--- src/rtl/tnn_enc_pkg.sv ---
// Shared constants, reset thresholds and FSM encoding for the ternary-NN feature encoder.
package tnn_enc_pkg;

    localparam int N_FEAT = 7;
    localparam int Q_W    = 2;
    localparam int N_LVL  = 3;

    localparam int THR_RST [N_LVL] = '{64, 128, 192};

    typedef enum logic {
        COLLECT = 1'b0,
        FULL    = 1'b1
    } enc_state_e;

endpackage

--- src/rtl/tnn_quant2.sv ---
// Combinational 2-bit quantiser: counts how many of three thresholds the sample meets or exceeds.
module tnn_quant2
    import tnn_enc_pkg::*;
#(
    parameter int RAW_W = 8
) (
    input  logic [RAW_W-1:0] sample_i,
    input  logic [RAW_W-1:0] thr0_i,
    input  logic [RAW_W-1:0] thr1_i,
    input  logic [RAW_W-1:0] thr2_i,
    output logic [Q_W-1:0]   q_o
);

    logic ge0, ge1, ge2;

    // Thresholds may be unordered, so each level is counted independently.
    assign ge0 = (sample_i >= thr0_i);
    assign ge1 = (sample_i >= thr1_i);
    assign ge2 = (sample_i >= thr2_i);

    assign q_o = Q_W'({1'b0, ge0}) + Q_W'({1'b0, ge1}) + Q_W'({1'b0, ge2});

endmodule

--- src/rtl/tnn_feature_encoder.sv ---
// Quantises a stream of raw feature samples into a 14-bit ternary-NN input vector
// and holds it under a valid/ready handshake until the classifier consumes it.
module tnn_feature_encoder #(
    parameter int N_FEAT = 7,
    parameter int RAW_W  = 8
) (
    input  logic                  clk,
    input  logic                  rst,
    input  logic                  s_valid,
    output logic                  s_ready,
    input  logic [RAW_W-1:0]      s_data,
    input  logic                  s_last,
    input  logic                  cfg_we,
    input  logic [2:0]            cfg_feat,
    input  logic [1:0]            cfg_lvl,
    input  logic [RAW_W-1:0]      cfg_data,
    output logic                  m_valid,
    input  logic                  m_ready,
    output logic [2*N_FEAT-1:0]   m_vec,
    output logic                  err_len,
    output logic [15:0]           vec_count
);

    import tnn_enc_pkg::*;

    localparam int IDX_W = $clog2(N_FEAT);

    logic [RAW_W-1:0] thr_q [N_FEAT][N_LVL];
    logic [Q_W-1:0]   slot_q [N_FEAT];
    logic [IDX_W-1:0] idx_q, idx_d;
    enc_state_e       state_q, state_d;
    logic             err_q, err_d;
    logic [15:0]      cnt_q, cnt_d;
    logic             beat;
    logic [Q_W-1:0]   q;

    assign s_ready   = (state_q == COLLECT);
    assign m_valid   = (state_q == FULL);
    assign err_len   = err_q;
    assign vec_count = cnt_q;
    assign beat      = s_valid && (state_q == COLLECT);

    // A single quantiser serves every feature; the current slot selects its thresholds.
    tnn_quant2 #(.RAW_W(RAW_W)) u_quant (
        .sample_i (s_data),
        .thr0_i   (thr_q[idx_q][0]),
        .thr1_i   (thr_q[idx_q][1]),
        .thr2_i   (thr_q[idx_q][2]),
        .q_o      (q)
    );

    always_comb begin
        m_vec = '0;
        for (int k = 0; k < N_FEAT; k++) begin
            m_vec[2*k +: 2] = slot_q[k];
        end
    end

    always_comb begin
        state_d = state_q;
        idx_d   = idx_q;
        err_d   = 1'b0;
        cnt_d   = cnt_q;
        case (state_q)
            COLLECT: begin
                if (beat) begin
                    if (idx_q == IDX_W'(N_FEAT - 1)) begin
                        state_d = FULL;
                        idx_d   = '0;
                        err_d   = !s_last;
                    end else if (s_last) begin
                        idx_d = '0;
                        err_d = 1'b1;
                    end else begin
                        idx_d = idx_q + IDX_W'(1);
                    end
                end
            end
            FULL: begin
                if (m_ready) begin
                    state_d = COLLECT;
                    cnt_d   = cnt_q + 16'd1;
                end
            end
            default: state_d = COLLECT;
        endcase
    end

    always_ff @(posedge clk or posedge rst) begin
        if (rst) begin
            state_q <= COLLECT;
            idx_q   <= '0;
            err_q   <= 1'b0;
            cnt_q   <= '0;
        end else begin
            state_q <= state_d;
            idx_q   <= idx_d;
            err_q   <= err_d;
            cnt_q   <= cnt_d;
        end
    end

    // Slots are not cleared on a framing error; the next frame overwrites them.
    always_ff @(posedge clk or posedge rst) begin
        if (rst) begin
            for (int k = 0; k < N_FEAT; k++) begin
                slot_q[k] <= '0;
            end
        end else if (beat) begin
            slot_q[idx_q] <= q;
        end
    end

    // Out-of-range feature or level writes match no entry and are dropped.
    always_ff @(posedge clk or posedge rst) begin
        if (rst) begin
            for (int f = 0; f < N_FEAT; f++) begin
                for (int l = 0; l < N_LVL; l++) begin
                    thr_q[f][l] <= RAW_W'(THR_RST[l]);
                end
            end
        end else if (cfg_we) begin
            for (int f = 0; f < N_FEAT; f++) begin
                for (int l = 0; l < N_LVL; l++) begin
                    if (cfg_feat == 3'(f) && cfg_lvl == 2'(l)) begin
                        thr_q[f][l] <= cfg_data;
                    end
                end
            end
        end
    end

endmodule
--- config.mk ---
export PLATFORM = ihp-sg13g2
export DESIGN_NAME = tnn_feature_encoder
export DESIGN_NICKNAME = d
export VERILOG_FILES = /design/src/rtl/tnn_enc_pkg.sv /design/src/rtl/tnn_quant2.sv /design/src/rtl/tnn_feature_encoder.sv
export SDC_FILE = /design/constraint.sdc
export NUM_CORES = 1
export LEC_CHECK = 0
export ABC_AREA = 1
export BUFFER_PORTS_ARGS = -buffer_cell sg13g2_buf_2
export CAP_MARGIN = 0
export CORE_UTILIZATION = 38
export DETAILED_ROUTE_END_ITERATION = 10
export PLACE_DENSITY = 0.53
export SETUP_SLACK_MARGIN = 0.02
export SKIP_LAST_GASP = 1
export SLEW_MARGIN = 5
export SYNTH_ARGS = -nofsm -noshare
export SYNTH_HDL_FRONTEND = slang
export SYNTH_SLANG_ARGS = --single-unit
export TNS_END_PERCENT = 100
--- constraint.sdc ---
create_clock -name clk -period 11.01 [get_ports clk]
set_input_delay 2.202 -clock clk [delete_from_list [all_inputs] [get_ports clk]]
set_output_delay 2.202 -clock clk [all_outputs]
set_load 0.01 [all_outputs]
==> results of run 1 <==
## per-stage QoR
step,area (µm²),util [%]
global route,20000,42.5
floorplan,18100,-
global placement,18500,39.5
CTS,20000,42.5
detailed placement,18500,39.5
finish,20000,42.5
## cell usage in the layout, fill, tap and decap left out
cell type  count
a21oi_1       44
nand2b_1       9
buf_1        117
o21ai_1      205
inv_1         70
a21o_1         2
and3_1         1
a22oi_1       31
inv_2          1
inv_4          5
dfrbpq_1     203
nand2_2       34
xnor2_1       11
nand2b_2       2
xor2_1         4
and2_1         1
buf_8          5
nor3_1        17
buf_16        29
nand4_1        6
nor2b_2        1
nor4_1         2
nand2_1      297
nor2b_1        8
a21oi_2        5
nor3_2         2
buf_2         59
nor2_2         5
nand3_1       35
nor2_1        63
## sequential cells by signal, summed over array words and instances, names as in the netlist
signal	flops
m_valid	1
idx_q	3
vec_count	16
m_vec	14
err_len	1
thr_q	168
## routing by layer
metal	up-vias	track usage (%)	routed length [µm]
Metal4	0	0.0608	596
Metal2	3688	17.8	19200
Metal3	86	12.8	17400
Metal1	4154	-	-
Metal5	-	0	0
## cell type report
class                      count  area, µm²
sequential                   203       9940
timing repair buffer         176       1380
clock buffer                  34       1430
multi-input combinational    785       6760
inverter                      76        443
fill                        2920      27000
## power groups by stage
stage	Sequential [mW]	Clock (mW)	Combinational, mW
after floorplan	1.25	0	0.328
after global placement	1.25	0	0.403
after detailed placement	1.25	0	0.407
after CTS	1.24	0.638	0.408
after global routing	1.25	0.663	0.457
final	1.24	0.633	0.403
## worst max path at each step
stage               from                     end  depth (start not counted)
CTS                  rst  thr_q[161]$_DFFE_PP0P_                          7
floorplan            rst       err_len$_DFF_PP0_                          1
finish               rst  thr_q[161]$_DFFE_PP0P_                          7
global placement     rst  thr_q[161]$_DFFE_PP0P_                          7
detailed placement   rst  thr_q[163]$_DFFE_PP0P_                          7
global route         rst  thr_q[161]$_DFFE_PP0P_                          7
## kinds of logic (layout without fill, tap and decap cells)
group	count (synthesis)	in the layout	synth area share (%)
AOI/OAI and AO/OA	287	287	14.9
xor gates and xnor gates	15	15	1.20
buffers and inverters	147	286	7.77
DFF	203	203	54.9
and+or+nand+nor	483	483	21.2
## worst register-to-register path, delay by kind of cell (launching register included)
kind / cells / stage delay [ps]
DFF: 1 / 280
buffers and inverters: 3 / 740
and+or+nand+nor: 15 / 1540
AOI/OAI and AO/OA: 1 / 140
==> flow_summary.yaml, run 1 <==
setup_path:
  cp_cell_sequence: "buf_2 -> inv_1 -> buf_1 -> buf_1 -> buf_1 -> buf_1 -> buf_1"
  r2r_setup_slack_ps: 8200
  cpMostUsedCell: "buf_1"
  worst-path-buf-inv: 7
  rr_worst_depth: 19
  reg2reg_to: "m_vec[10]$_DFFE_PP0P_"
  cp_slowest_cell: "buf_1"
  rr_startpoint: "idx_q[1]$_DFFE_PP0P_"
  worstPathRequired_ps: 11130
  start_kind: "primary input"
  worst-path-max-fanout: 8
  slowest_delay_ps: 260
  cp.arrival_ps: 3610
  cp-end-kind: "async pin"
  critPathKind: "primary input to async pin"
  cp_top_family: "buffers and inverters"
timing:
  worst_slack_ps: 7520
  tightest_slew_ps: 542
  setup_viol: 0
  clock.fmax_mhz: 286
  finalHoldViolCount: 0
  maxSlewViolCount: 0
  period_share_pct: 31.7
  fin_setup_tns_ps: 0
  relSlewSlack_pct: 78.4
  grt_setup_unrepaired: "no"
  drv_fanout: 0
  fin_crit_ps: 3490
  fin_skew_ps: 5.32
  fin_hold_ws_ps: 279
synthesis:
  syn_nets: 1162
  ys_types: 30
  yosysTopAreaCellShare_pct: 54.9
  synth_ff_type: "dfrbpq_1"
  yosysMostFrequentCell: "nand2_1"
  netlist_top_cells_area: "dfrbpq_1 55%, nand2_1 12%, o21ai_1 10%, nor2_1 2.5%, a21oi_1 2.2%"
  yosys_warnings: 1
  synth_area_um2: 18100
  ys_ff_latch: 203
  yosysSeqAreaShare_pct: 54.9
  synth_top_cell_by_area: "dfrbpq_1"
  syn_avg_cell_area_um2: 16.0
  netlist_instances: 1135
  synthTopCellsByCount: "297 x nand2_1, 205 x o21ai_1, 203 x dfrbpq_1"
route:
  drc: 0
  wire_per_inst_um: 29.2
  antenna_left: 0
  via_count: 7928
  initialDrtViolationCount: 344
  first_pass_iters: 6
  via_per_inst: 6.22
  wl_um: 37200
clocking:
  cts_buffers: 31
  cts_setup_buffers: 0
  clock_latency_ps: 300
  htreeDepth: 2
  clkSinkCount: 203
  cts_resized: 0
  cts_hold_buffers: 0
  root_buffer: "buf_8"
  cts_buffer_depth: 3
  clk_pin_slew_ps: 30
  cts_tree: "built"
power_and_ir_drop:
  p_int_mw: 1.74
  combPwrFrac_pct: 17.7
  seqPwrFrac_pct: 54.5
  vdd_drop_max_uv: 6450
  power_mw: 2.28
  swShare_pct: 23.4
  p_sw_uw: 533
  pwr-share-clk_pct: 27.8
  powerDensity_nw_per_um2: 114
  power_leakage_nw: 1780
placed_design:
  io_buffers: 59
  dp_cells: 1240
  globalplace.congestion: 0.519
  place_ws_ps: 7180
  hpwl_um: 28400
floorplanning:
  die_w_um: 253
  dieArea_um2: 64200
  initial_core_util_pct: 38.6
  die_height_um: 253
  nWellTaps: 0
  rows: 57
  io_pins: 60
  core_area_um2: 47000
hold_path:
  holdPathEnd: "vec_count[15]$_DFFE_PP0P_"
  worstHoldPathCells: 1
  hp-class: "flop to flop"
  holdCritStartpoint: "vec_count[15]$_DFFE_PP0P_"
job:
  drv_cap: 0
outcome:
  status: "complete, no violations"
global_route:
  grt_remaining_overflow: 0
  antenna_found_initial: 0
  grt_pass1_vias: 8145
  track_usage_pct: 7.55
  grt_pass1_wl_um: 56800
  grt_max_degree: 9
final_layout:
  syn_to_final_growth_pct: 10.2
  post_route_cells_drive_above_1_share_pct: 11.6
  finalNetCount: 1300
  fin_cells: 1274
  n_antenna_cell: 0
(Power assumes the default switching activity.)
==> run 2, diff against run 1 <==
- clock period: 11.01 -> 3.6 ns (I/O delays scaled with it)
==> flow_summary.yaml, run 2 (synthesis results as in run 1) <==
route:
  wl_metal3_um: 18700
  antenna_left: 0
  via_count: 8031
  drt-metal2-wl_um: 19700
  wl_um: 39000
  wire_per_inst_um: 30.5
  first_pass_iters: 5
  drc: 0
  initialDrtViolationCount: 426
  via_per_inst: 6.28
  wl_metal4_um: 639
timing:
  tightest_slew_ps: 452
  relSlewSlack_pct: 82.0
  clock.fmax_mhz: 395
  fin_setup_tns_ps: 0
  fin_skew_ps: 5.88
  setup_viol: 0
  maxSlewViolCount: 0
  grt_setup_unrepaired: "no"
  fin_crit_ps: 2530
  finalHoldViolCount: 0
  drv_fanout: 0
  period_share_pct: 70.3
final_layout:
  seqCellArea_um2: 9940
  syn_to_final_growth_pct: 10.4
  post_route_cells_drive_above_1_share_pct: 12.0
  top_register: "thr_q"
  nFillCells: 2911
  finalInstanceArea_um2: 20000
  largest_register_ffs: 168
  mostFrequentLayoutCells: "297 x nand2_1, 205 x o21ai_1, 203 x dfrbpq_1"
  finalNetCount: 1304
  n_antenna_cell: 0
  multi_input_area_um2: 6760
  fin_cells: 1278
  final_common_cell: "nand2_1"
floorplanning:
  die_height_um: 253
  die_w_um: 253
  io_pins: 60
  nWellTaps: 0
  core_area_um2: 47000
  rows: 57
  dieArea_um2: 64200
  initial_core_util_pct: 38.6
setup_path:
  r2r_setup_slack_ps: 1070
  reg2reg_to: "m_vec[2]$_DFFE_PP0P_"
  worstPathRequired_ps: 3780
  worst-path-max-fanout: 8
  rr_startpoint: "idx_q[1]$_DFFE_PP0P_"
  cp-end-kind: "flop"
  rr_worst_depth: 19
  start_kind: "flop"
  critPathKind: "flop to flop"
  cp.arrival_ps: 2720
hold_path:
  holdPathEnd: "vec_count[15]$_DFFE_PP0P_"
  holdCritStartpoint: "vec_count[15]$_DFFE_PP0P_"
  hp-class: "flop to flop"
  worstHoldPathCells: 1
clocking:
  cts_setup_buffers: 0
  htreeDepth: 2
  root_buffer: "buf_8"
  cts_buffers: 31
  clk_pin_slew_ps: 30
  cts_resized: 0
  cts_tree: "built"
  cts_buffer_depth: 3
  clock_latency_ps: 310
  clkSinkCount: 203
  cts_hold_buffers: 0
global_route:
  grt_max_degree: 9
  grt_pass1_wl_um: 59400
  antenna_found_initial: 0
  grt_pass1_vias: 8188
  grt_remaining_overflow: 0
  track_usage_pct: 7.96
placed_design:
  place_area_um2: 18600
  globalplace.congestion: 0.516
  io_buffers: 59
  dp_cells: 1244
  hpwl_um: 30000
power_and_ir_drop:
  vdd_drop_max_uv: 4640
  power_leakage_nw: 1790
  powerDensity_nw_per_um2: 348
outcome:
  status: "complete, no violations"
job:
  drv_cap: 0
-- run 2: per-stage QoR --
stage | hold slack, ps | utilization, % | worst slack (ps) | power, mW
finish | 282 | 42.6 | 1070 | 6.96
global route | 298 | 42.6 | 825 | 7.25
CTS | 284 | 42.6 | 1070 | 6.99
detailed placement | 275 | 39.5 | 1090 | 5.04
global placement | 272 | 39.5 | 1190 | 5.03
floorplan | 266 | - | 926 | 4.80
-- run 2: layout make-up --
| cell class | instances | area share [%] |
|---|---|---|
| clock buffers | 34 | 7.17 |
| inverters | 76 | 2.22 |
| repair buffers | 180 | 7.10 |
| multi-input cells | 785 | 33.8 |
| flip-flops and latches | 203 | 49.7 |
-- run 2: worst max path at each step --
stage	start	to	slack, ps	cells after the start
after floorplan	rst	err_len$_DFF_PP0_	930	1
after global placement	idx_q[1]$_DFFE_PP0P_	m_vec[12]$_DFFE_PP0P_	1190	19
after detailed placement	idx_q[1]$_DFFE_PP0P_	m_vec[8]$_DFFE_PP0P_	1090	19
after CTS	idx_q[1]$_DFFE_PP0P_	m_vec[4]$_DFFE_PP0P_	1070	19
after global routing	idx_q[1]$_DFFE_PP0P_	m_vec[6]$_DFFE_PP0P_	830	19
final	idx_q[1]$_DFFE_PP0P_	m_vec[2]$_DFFE_PP0P_	1070	19
-- run 2: routing by layer --
| metal | global-route usage (%) | share of wire [%] |
|---|---|---|
| Metal5 | 0 | 0 |
| Metal4 | 0 | 1.6 |
| Metal3 | 13.5 | 48 |
| Metal2 | 18.8 | 50 |
-- run 2: worst max-delay path: stages, from the launching register on --
cell and delay [ps]:
dfrbpq_1 250, buf_1 250, nand3_1 410, inv_4 140
buf_1 220, a21oi_1 110, nand2_1 70, nor2b_1 40
nor2_1 60, nand2_1 60, nand2_1 50, nand2_2 40
nand2_1 80, nand2_2 80, nand2_2 40, nand2_2 50
nand2_2 50, nand3_1 250, nand3_1 110, nand2_2 50
-- run 2: where the power goes --
part           total (mW)  switching (mW)  internal [mW]
Combinational        1.22           0.791          0.426
Clock                1.95           0.681           1.26
Sequential           3.80           0.166           3.63
Total                6.96            1.64           5.32
==> run 3, diff against run 2 <==
- ABC_AREA: 1 -> 0
- PLACE_DENSITY: 0.53 -> 0.54
- clock period: 3.6 -> 2.55 ns (I/O delays scaled with it)
==> flow_summary.yaml, run 3 <==
outcome:
  status: "complete, no violations"
synthesis:
  yosysMostFrequentCell: "mux2_1"
  synth_area_um2: 17900
  syn_nets: 842
  ys_ff_latch: 203
  synth_top_cell_by_area: "dfrbpq_1"
  synth_ff_type: "dfrbpq_1"
  yosysSeqAreaShare_pct: 55.4
  yosys_warnings: 1
  netlist_instances: 815
  ys_types: 33
  yosysTopAreaCellShare_pct: 55.4
  syn_avg_cell_area_um2: 22.0
  netlist_top_cells_area: "dfrbpq_1 55%, mux2_1 21%, o21ai_1 2.0%, a221oi_1 1.9%, nor2_1 1.9%"
  synthTopCellsByCount: "211 x mux2_1, 203 x dfrbpq_1, 48 x nor2_1"
timing:
  grt_setup_unrepaired: "no"
  drv_fanout: 0
  fin_crit_ps: 2310
  clock.fmax_mhz: 434
  finalHoldViolCount: 0
  fin_skew_ps: 4.14
  setup_viol: 0
  fin_setup_tns_ps: 0
  relSlewSlack_pct: 74.2
  maxSlewViolCount: 0
  tightest_slew_ps: 646
  period_share_pct: 90.4
final_layout:
  multi_input_area_um2: 7110
  fin_cells: 956
  top_register: "thr_q"
  syn_to_final_growth_pct: 11.9
  mostFrequentLayoutCells: "211 x mux2_1, 203 x dfrbpq_1, 99 x buf_1"
  largest_register_ffs: 168
  n_antenna_cell: 0
  nFillCells: 2723
  seqCellArea_um2: 9940
  final_common_cell: "mux2_1"
  post_route_cells_drive_above_1_share_pct: 12.2
  finalNetCount: 982
global_route:
  grt_pass1_vias: 7026
  grt_remaining_overflow: 0
  grt_pass1_wl_um: 53400
  antenna_found_initial: 0
  track_usage_pct: 7.25
  grt_max_degree: 9
clocking:
  cts_buffers: 31
  cts_resized: 0
  root_buffer: "buf_8"
  htreeDepth: 2
  clk_pin_slew_ps: 30
  cts_buffer_depth: 3
  clkSinkCount: 203
  cts_tree: "built"
  cts_hold_buffers: 0
  cts_setup_buffers: 0
  clock_latency_ps: 300
power_and_ir_drop:
  power_mw: 10.4
  seqPwrFrac_pct: 52.0
  pwr-share-clk_pct: 26.2
  combPwrFrac_pct: 21.8
  swShare_pct: 22.2
  vdd_drop_max_uv: 12000
  powerDensity_nw_per_um2: 518
  power_leakage_nw: 1800
  p_int_mw: 8.09
  p_sw_mw: 2.31
floorplanning:
  io_pins: 60
  initial_core_util_pct: 38.4
  dieArea_um2: 63700
  die_height_um: 252
  core_area_um2: 46700
  nWellTaps: 0
  die_w_um: 252
  rows: 57
setup_path:
  worst-path-max-fanout: 7
  cp_slowest_cell: "buf_1"
  critPathCapture: "m_vec[6]$_DFFE_PP0P_"
  rr_startpoint: "idx_q[0]$_DFFE_PP0P_"
  slowest_delay_ps: 280
  cp.arrival_ps: 2490
  r2r_setup_slack_ps: 240
  start_kind: "flop"
  cp-end-kind: "flop"
  worstPathRequired_ps: 2730
  reg2reg_to: "m_vec[6]$_DFFE_PP0P_"
  critPathKind: "flop to flop"
  cp-startpoint: "idx_q[0]$_DFFE_PP0P_"
  rr_worst_depth: 14
  cp_cell_sequence: "buf_1 -> buf_1 -> mux2_1 -> a22oi_1 -> a221oi_1 -> nand2b_1 -> o21ai_1 -> a21oi_1 -> nand2_1 -> a22oi_1 -> xor2_1 -> xnor2_1 -> buf_2 -> mux2_1"
hold_path:
  worstHoldPathCells: 2
  hp-class: "flop to flop"
placed_design:
  hpwl_um: 26600
  dp_cells: 922
  io_buffers: 59
  globalplace.congestion: 0.471
route:
  drt-metal2-wl_um: 18100
  drc: 0
  via_per_inst: 6.79
  wire_per_inst_um: 36.7
  wl_metal3_um: 16500
  via_count: 6491
  first_pass_iters: 4
  initialDrtViolationCount: 221
  wl_metal4_um: 478
  wl_um: 35100
  antenna_left: 0
job:
  drv_cap: 0
## run 3: cell types whose count changed in the layout (fill, tap and decap cells not counted), moves of 10 or more
cell      change
a21oi_1      -27
a221oi_1     +24
a22oi_1      -16
buf_1        -18
inv_1        -50
mux2_1      +211
nand2_1     -259
nand2_2      -34
nand2b_1     +10
nand3_1      -21
nor2_1       -15
o21ai_1     -165
or2_1        +10
## run 3: worst min path at each step
stage                     slack [ps]                         to                 startpoint
after floorplan                  260      thr_q[79]$_DFFE_PP1P_      thr_q[79]$_DFFE_PP1P_
after global placement           270  vec_count[15]$_DFFE_PP0P_  vec_count[15]$_DFFE_PP0P_
after detailed placement         270      thr_q[79]$_DFFE_PP1P_      thr_q[79]$_DFFE_PP1P_
after CTS                        280      thr_q[79]$_DFFE_PP1P_      thr_q[79]$_DFFE_PP1P_
after global routing             300  vec_count[15]$_DFFE_PP0P_  vec_count[15]$_DFFE_PP0P_
final                            280       thr_q[6]$_DFFE_PP1P_       thr_q[6]$_DFFE_PP1P_
## run 3: power by group through the flow
stage	Sequential, mW	Clock (mW)	Combinational, mW
2_1_floorplan	5.39	0	1.73
3_3_place_gp	5.45	0	2.26
3_5_place_dp	5.44	0	2.27
4_1_cts	5.41	2.75	2.28
5_1_grt	5.46	2.85	2.49
6_report	5.41	2.72	2.27
## run 3: kinds of logic (layout without fill, tap and decap cells)
family	Yosys count	after routing	synth area share [%]
mux	219	219	23.0
compound gates	98	98	5.87
flops	203	203	55.4
simple gates	186	186	9.19
buf+inv	90	231	4.97
xor+xnor	19	19	1.54
## run 3: layout make-up
class / instances / share of cell area, %
clock buffer: 34 / 7.14
inverter: 21 / 0.587
multi-input combinational: 522 / 35.4
timing repair buffer: 176 / 7.34
sequential: 203 / 49.5
## run 3: metal layers
metal	global-route usage [%]	share of wire, %
Metal5	0	0.026
Metal4	0.129	1.4
Metal3	12.4	47
Metal2	17.0	52
## run 3: per-stage QoR
| stage | utilization (%) | setup WS [ps] | hold slack (ps) | cell area, µm² |
|---|---|---|---|---|
| after floorplan | - | 85.7 | 260 | 18000 |
| after global placement | 39.9 | 234 | 270 | 18600 |
| after detailed placement | 39.9 | 250 | 274 | 18600 |
| after CTS | 43.0 | 243 | 283 | 20100 |
| after global routing | 43.0 | 56.0 | 299 | 20100 |
| final | 43.0 | 245 | 281 | 20100 |
## run 3: worst max-delay path, delay by kind of cell, from the launching register on
kind | cells | cell delay, ps
flip-flops | 1 | 220
XOR/XNOR | 2 | 260
AO/OA/AOI/OAI | 5 | 660
AND/OR/NAND/NOR | 2 | 200
buffers and inverters | 3 | 600
multiplexers | 2 | 240
